[src/rtl/alu_scheduler.sv]
// Two-requester round-robin front end for a shared combinational ALU.
// Each accepted operation runs IDLE -> EXEC -> RESP and returns a tagged, registered result.
module alu_scheduler #(
    parameter int NB_DATA   = 8,
    parameter int NB_OPCODE = 6
) (
    input  logic                 i_clock,
    input  logic                 i_reset,
    input  logic                 i_req0_valid,
    input  logic [NB_DATA-1:0]   i_req0_a,
    input  logic [NB_DATA-1:0]   i_req0_b,
    input  logic [NB_OPCODE-1:0] i_req0_op,
    output logic                 o_req0_ready,
    input  logic                 i_req1_valid,
    input  logic [NB_DATA-1:0]   i_req1_a,
    input  logic [NB_DATA-1:0]   i_req1_b,
    input  logic [NB_OPCODE-1:0] i_req1_op,
    output logic                 o_req1_ready,
    output logic [NB_DATA-1:0]   o_alu_a,
    output logic [NB_DATA-1:0]   o_alu_b,
    output logic [NB_OPCODE-1:0] o_alu_op,
    input  logic [NB_DATA-1:0]   i_alu_result,
    output logic                 o_rsp_valid,
    output logic                 o_rsp_id,
    output logic [NB_DATA-1:0]   o_rsp_result,
    output logic                 o_rsp_error,
    input  logic                 i_rsp_ready
);

    localparam logic [NB_OPCODE-1:0] OP_ADD = NB_OPCODE'(6'b100000);
    localparam logic [NB_OPCODE-1:0] OP_SUB = NB_OPCODE'(6'b100010);
    localparam logic [NB_OPCODE-1:0] OP_AND = NB_OPCODE'(6'b100100);
    localparam logic [NB_OPCODE-1:0] OP_OR  = NB_OPCODE'(6'b100101);
    localparam logic [NB_OPCODE-1:0] OP_XOR = NB_OPCODE'(6'b100110);
    localparam logic [NB_OPCODE-1:0] OP_SRA = NB_OPCODE'(6'b000011);
    localparam logic [NB_OPCODE-1:0] OP_SRL = NB_OPCODE'(6'b000010);
    localparam logic [NB_OPCODE-1:0] OP_NOR = NB_OPCODE'(6'b100111);

    typedef enum logic [1:0] {
        IDLE = 2'd0,
        EXEC = 2'd1,
        RESP = 2'd2
    } state_t;

    state_t               state;
    state_t               state_next;
    logic                 last_grant;
    logic                 grant;
    logic                 grant_valid;
    logic                 accept;
    logic                 op_legal;
    logic [NB_DATA-1:0]   alu_a;
    logic [NB_DATA-1:0]   alu_b;
    logic [NB_OPCODE-1:0] alu_op;
    logic                 rsp_id;
    logic [NB_DATA-1:0]   rsp_result;
    logic                 rsp_error;

    // Round-robin: on a tie the requester not served last wins.
    always_comb begin
        grant_valid = i_req0_valid | i_req1_valid;
        grant       = 1'b0;
        if (i_req0_valid && i_req1_valid) begin
            grant = ~last_grant;
        end else if (i_req1_valid) begin
            grant = 1'b1;
        end
    end

    // Gating with i_reset keeps both readies low while reset is held.
    assign o_req0_ready = i_reset && (state == IDLE) && grant_valid && !grant;
    assign o_req1_ready = i_reset && (state == IDLE) && grant_valid && grant;
    assign accept       = (o_req0_ready && i_req0_valid) || (o_req1_ready && i_req1_valid);

    always_comb begin
        op_legal = 1'b0;
        case (alu_op)
            OP_ADD, OP_SUB, OP_AND, OP_OR,
            OP_XOR, OP_SRA, OP_SRL, OP_NOR: op_legal = 1'b1;
            default:                        op_legal = 1'b0;
        endcase
    end

    always_comb begin
        state_next = state;
        case (state)
            IDLE:    if (accept) state_next = EXEC;
            EXEC:    state_next = RESP;
            RESP:    if (i_rsp_ready) state_next = IDLE;
            default: state_next = IDLE;
        endcase
    end

    always_ff @(posedge i_clock or negedge i_reset) begin
        if (!i_reset) begin
            state <= IDLE;
        end else begin
            state <= state_next;
        end
    end

    always_ff @(posedge i_clock or negedge i_reset) begin
        if (!i_reset) begin
            alu_a      <= '0;
            alu_b      <= '0;
            alu_op     <= '0;
            rsp_id     <= 1'b0;
            last_grant <= 1'b1;
            rsp_result <= '0;
            rsp_error  <= 1'b0;
        end else begin
            if (accept) begin
                alu_a      <= grant ? i_req1_a  : i_req0_a;
                alu_b      <= grant ? i_req1_b  : i_req0_b;
                alu_op     <= grant ? i_req1_op : i_req0_op;
                rsp_id     <= grant;
                last_grant <= grant;
            end
            if (state == EXEC) begin
                rsp_result <= op_legal ? i_alu_result : '0;
                rsp_error  <= !op_legal;
            end
        end
    end

    assign o_alu_a      = alu_a;
    assign o_alu_b      = alu_b;
    assign o_alu_op     = alu_op;
    assign o_rsp_valid  = (state == RESP);
    assign o_rsp_id     = rsp_id;
    assign o_rsp_result = rsp_result;
    assign o_rsp_error  = rsp_error;

endmodule

[config.mk]
export PLATFORM = ihp-sg13g2
export DESIGN_NAME = alu_scheduler
export DESIGN_NICKNAME = d
export VERILOG_FILES = /design/src/rtl/alu_scheduler.sv
export SDC_FILE = /design/constraint.sdc
export NUM_CORES = 1
export LEC_CHECK = 0
export ABC_AREA = 1
export CAP_MARGIN = 5
export CELL_PAD_IN_SITES_DETAIL_PLACEMENT = 1
export CELL_PAD_IN_SITES_GLOBAL_PLACEMENT = 1
export CORE_MARGIN = 22
export CORE_UTILIZATION = 46
export DETAILED_ROUTE_END_ITERATION = 10
export DONT_BUFFER_PORTS = 1
export MAX_ROUTING_LAYER = Metal4
export PLACE_DENSITY_LB_ADDON = 0.1
export SYNTH_ARGS = -nofsm -noshare
export SYNTH_HDL_FRONTEND = slang
export SYNTH_SLANG_ARGS = --single-unit
[constraint.sdc]
create_clock -name i_clock -period 0.9 [get_ports i_clock]
set_clock_uncertainty 0.05 [all_clocks]
set_input_delay 0.18 -clock i_clock [delete_from_list [all_inputs] [get_ports i_clock]]
set_output_delay 0.18 -clock i_clock [all_outputs]
set_load 0.01 [all_outputs]
* Yosys cells after proc, flatten, opt, wreduce, memory -nomap -nowiden
Cells that the tools add are included.
Operators by class: bitwise logic cells 2, mux-type cells 10, equal/unequal tests 12, reductions and logical operators 13
Operators by type and width (number):
- == test 6 bit (second input constant) | 6
- two-way mux 8 bit | 3
- == test 6 x 2 -> 1 bit (second input constant) | 2
- OR reduction 8 bit | 1
- logical AND 1 bit | 7
- two-way mux 6 bit | 1
- case mux 2 bit (3 select lines) | 1
- two-way mux 2 bit | 2
- two-way mux 1 bit | 3
- == test 2 x 1 -> 1 bit (second input constant) | 1
- == test 2 bit (second input constant) | 1
- logical NOT 1 bit | 2
- logical NOT 2 bit | 1
- != test 2 x 1 -> 1 bit (second input constant) | 1
- != test 2 bit (second input constant) | 1
- AND reduction 2 bit | 1
- logical OR 1 bit | 1
- inverter 1 bit | 1
- OR 1 bit | 1
Storage, ports and cells: flip-flop bits (word level) 35, output and inout port bits 35

* Depth between registers and ports, before layout
word-level depth 8, depth in mapped cells 8

* Least setup slack after synthesis
Ideal clock, no wire load.
path kind input to register, start point input i_req1_valid, end point register alu_op[2] (netlist: o_alu_op[2]), arrival time 0.664 ns, cell stages on the path 8, slack 0.068 ns, path buffers 3, path through buf_8 > nor2_2 > nor3_2 > buf_8 > inv_8 > buf_16 > nand2_2 > nand2_2
Between the ends: word-level cells in the longest chain between the ends 6
RTL lines:
- start, declared | RTL line 14 | input logic i_req1_valid,
- two-way mux 1 bit / logical AND 1 bit (equally long branches) | RTL line 65, 63
- two-way mux 1 bit | RTL line 63 | if (i_req0_valid && i_req1_valid) begin
- logical NOT 1 bit | RTL line 71 | assign o_req0_ready = i_reset && (state == IDLE) && grant_valid && !grant;
- logical AND 1 bit | RTL line 71
- logical AND 1 bit | RTL line 73 | assign accept = (o_req0_ready && i_req0_valid) || (o_req1_ready && i_req1_valid);
- logical OR 1 bit | RTL line 73
- end signal, assigned | RTL line 115 | alu_op <= grant ? i_req1_op : i_req0_op;
- end, declared | RTL line 54 | logic [NB_OPCODE-1:0] alu_op;
Parallel ways exist; a longest one is shown, timed or not. A chain may end at the register's enable or synchronous reset.

* Worst setup path in the final report
start point register state[1], end point output o_req0_ready
Between the ends: word-level cells in the longest chain between the ends 4
RTL lines:
- start, declared | RTL line 45 | state_t state;
- start signal, assigned | RTL line 98 | state <= state_next;
- logical NOT 2 bit | RTL line 71
- logical AND 1 bit (3 in series) | RTL line 71
- end, declared | RTL line 13 | output logic o_req0_ready,
Every way passes these cells.

==> flow_metrics.py <==
metrics = {
    "run_status": {
        "status": "finished with violations",
        "violations": "setup timing",
    },
    "setup_path": {
        "crit_arrival_ns": 0.84,
        "cp_max_fo": 4,
        "slowest_stage": "dfrbpq_2",
        "rr_worst_depth": 10,
        "cp_slowest_stage_delay_ns": 0.19,
        "startpoint": "state[1]",
        "crit_type": "reg -> out",
        "cp-start-kind": "register",
        "rr_startpoint": "state[1]",
        "worstPathRequired_ns": 0.67,
        "path_delay_family": "simple AND/OR/NAND/NOR gates",
        "r2r_end": "o_alu_a[1]",
        "crit_end": "o_req0_ready",
        "crit_chain": "inv_2 -> nand2_2 -> nor3_2 -> buf_8 -> nand2_2 -> inv_2",
        "crit_cells": 6,
        "worst_setup_path_end_kind": "output pin",
        "critPathBufInv": 3,
        "r2r_slack_ns": -0.15,
    },
    "grt": {
        "use_metal2": 0.181,
        "gr-usage-metal4": 0,
        "grt_pass1_vias": 1685,
        "grt_max_degree": 37,
        "grt_use_metal3": 0.0995,
        "grtUsageTotal": 0.0942,
        "antenna_found_initial": 0,
        "grt_most_used_layer": "Metal2",
        "grt_first_pass_wirelength_mm": 12.6,
        "overflow": 0,
    },
    "synth": {
        "synth_mux_area_frac": 0,
        "synth_compound_area_frac": 0.00818,
        "ys.flop_type": "dfrbpq_1",
        "synth_nets": 292,
        "yosys-top-cells-area": "dfrbpq_1 48%, nand2_1 19%, nand2_2 13%",
        "synth_comb_area_leader": "simple AND/OR/NAND/NOR gates",
        "synth_seq_cells": 35,
        "yosys-top-cells-count": "92 x nand2_1, 42 x nand2_2, 35 x dfrbpq_1",
        "synth_area_per_cell_um2": 15.1,
        "synth_top_area_share": 0.484,
        "netlist_area_mm2": 0.00355,
        "yosysMostFrequentCell": "nand2_1",
        "yosysSeqAreaShare": 0.484,
        "synth-simple-area-share": 0.421,
        "synth_top_area_cell": "dfrbpq_1",
        "synthCells": 235,
        "ys.warnings.count": 1,
        "synth_cell_type_count": 17,
        "synth-xor-area-share": 0,
    },
    "floorplanning": {
        "start_util": 0.467,
        "die_h_um": 132,
        "num_io_pins": 92,
        "coreArea_mm2": 0.00760,
        "fp-row-count": 23,
        "die_w_um": 132,
        "nWellTaps": 0,
        "die-area_mm2": 0.0174,
    },
    "cells_and_area": {
        "nNetsFinal": 335,
        "multiInputGateArea_mm2": 0.00156,
        "antenna_cells": 0,
        "area_delta_synth_final_pct": 18.6,
        "drive_above_1_share": 0.331,
        "final_cells": 281,
        "fin_area_mm2": 0.00420,
        "nFillCells": 526,
        "post-route-util": 0.554,
        "regArea_mm2": 0.00172,
    },
    "cts": {
        "h-tree-depth": 3,
        "clock_latency_ns": 0.23,
        "path_clk_slew_ns": 0.04,
        "cts_inserted_buffers": 9,
        "tritoncts": "built",
        "cts_sinks": 35,
        "cts_buffer_depth": 2,
        "cts_root_buffer": "buf_4",
    },
    "timing": {
        "rsz0062_at_grt": "true",
        "finalSetupViolCount": 34,
        "slew_violations": 0,
        "relSlewSlack": 0.933,
        "finalCritPeriodShare": 1.19,
        "hold_viol": 0,
        "worst_hold_slack_ns": 0.00588,
        "clock.fmax_mhz": 936,
        "setup_slack_ns": -0.168,
        "drv_fanout": 0,
        "fin_crit_ns": 1.07,
        "worst-slew-pin-transition_ns": 0.168,
    },
    "route": {
        "postRouteAntennaNets": 0,
        "vias": 1593,
        "firstDrtPassIters": 4,
        "drtIter0Drc": 82,
        "wire_per_inst_um": 30.8,
        "drc_errors": 0,
        "totalWireLength_mm": 8.66,
        "routed_via_density": 5.67,
    },
    "power_and_ir_drop": {
        "power_w": 0.00559,
        "total_leakage_power_nw": 212,
        "p_per_area_mw_per_mm2": 1330,
        "ir_drop_v": 0.0216,
    },
    "worst_hold_path": {
        "hold_class": "in -> async",
    },
    "placement": {
        "dp.cells": 249,
        "placed_area_mm2": 0.00367,
        "dp.final_hpwl_mm": 6.71,
        "io_buffer_count": 0,
        "gp_congestion": 0.687,
    },
    "flow_run": {
        "cap_violations": 0,
    },
}
## worst min path at each step
stage | startpoint | end | slack, ns | cells past startpoint
final | i_reset | o_alu_b[4] | 0.006 | 0
after global routing | i_reset | o_alu_b[4] | 0.0008 | 0
after CTS | i_reset | o_alu_b[5] | 0.005 | 0
after detailed placement | i_reset | o_alu_b[5] | 0.24 | 0
after global placement | i_alu_result[1] | o_rsp_result[1] | 0.23 | 2
after floorplan | i_reset | last_grant | 0.23 | 0
## metrics by stage
| stage | setup TNS [ns] | setup slack (ns) |
|---|---|---|
| 2_1_floorplan | 0 | 0.0679 |
| 3_3_place_gp | 0 | 0.0154 |
| 3_5_place_dp | -0.224 | -0.0216 |
| 4_1_cts | -3.59 | -0.180 |
| 5_1_grt | -5.57 | -0.239 |
| 6_report | -3.41 | -0.168 |
## flip-flops by register name (all words and copies together), names as in the netlist
signal and cells:
o_alu_op 6, o_rsp_id 1, last_grant 1, o_rsp_error 1
o_rsp_result 8, state 2, o_alu_a 8, o_alu_b 8
## layout make-up
| type | instances | share of cell area |
|---|---|---|
| Timing Repair Buffer | 44 | 0.159 |
| Clock buffer | 9 | 0.0311 |
| Multi-Input combinational cell | 177 | 0.371 |
| Sequential cell | 35 | 0.409 |
| Inverter | 11 | 0.0233 |
| Clock inverter | 5 | 0.00647 |
## timing repair
action	in CTS	in global routing
hold buffers	2	5
setup buffers	11	5
setup endpoints to repair	25	36
gates resized for setup	16	16
endpoints found under the hold margin	2	4
pin swaps	2	2
## worst reg2reg max path: cells and delay by family, from the launching register on
| kind | cells | stage delay (ns) |
|---|---|---|
| buffers and inverters | 6 | 0.44 |
| flip-flops | 1 | 0.19 |
| AND/OR/NAND/NOR | 4 | 0.24 |
## placed cells by master, fill, tap and decap left out
cell type,instances
nand2_1,82
nand2_2,52
dfrbpq_1,33
nand3_1,30
buf_1,17
buf_4,11
inv_1,10
buf_8,9
dlygate4sd3_1,7
buf_2,6
inv_2,5
nor2_2,3
nand2b_1,3
nor2_1,3
buf_16,3
o21ai_1,2
dfrbpq_2,2
nor3_2,1
inv_16,1
a22oi_1,1
## layer usage
metal   part of all wire  wire [um]
Metal3              0.41       3560
Metal5                 0          0
Metal4            0.0047         41
Metal2              0.58       5050
## report_power, final
| part | switching, W | internal (W) |
|---|---|---|
| Sequential | 0.000427 | 0.00298 |
| Clock | 0.000378 | 0.000383 |
| Combinational | 0.000718 | 0.000700 |
## kinds of logic (layout without fill, tap and decap cells)
group | Yosys count | count (layout)
flip-flops | 35 | 35
AO/OA/AOI/OAI | 3 | 3
AND/OR/NAND/NOR | 174 | 174
buffers and inverters | 23 | 69
No activity file was read; power rests on OpenSTA's default activity.
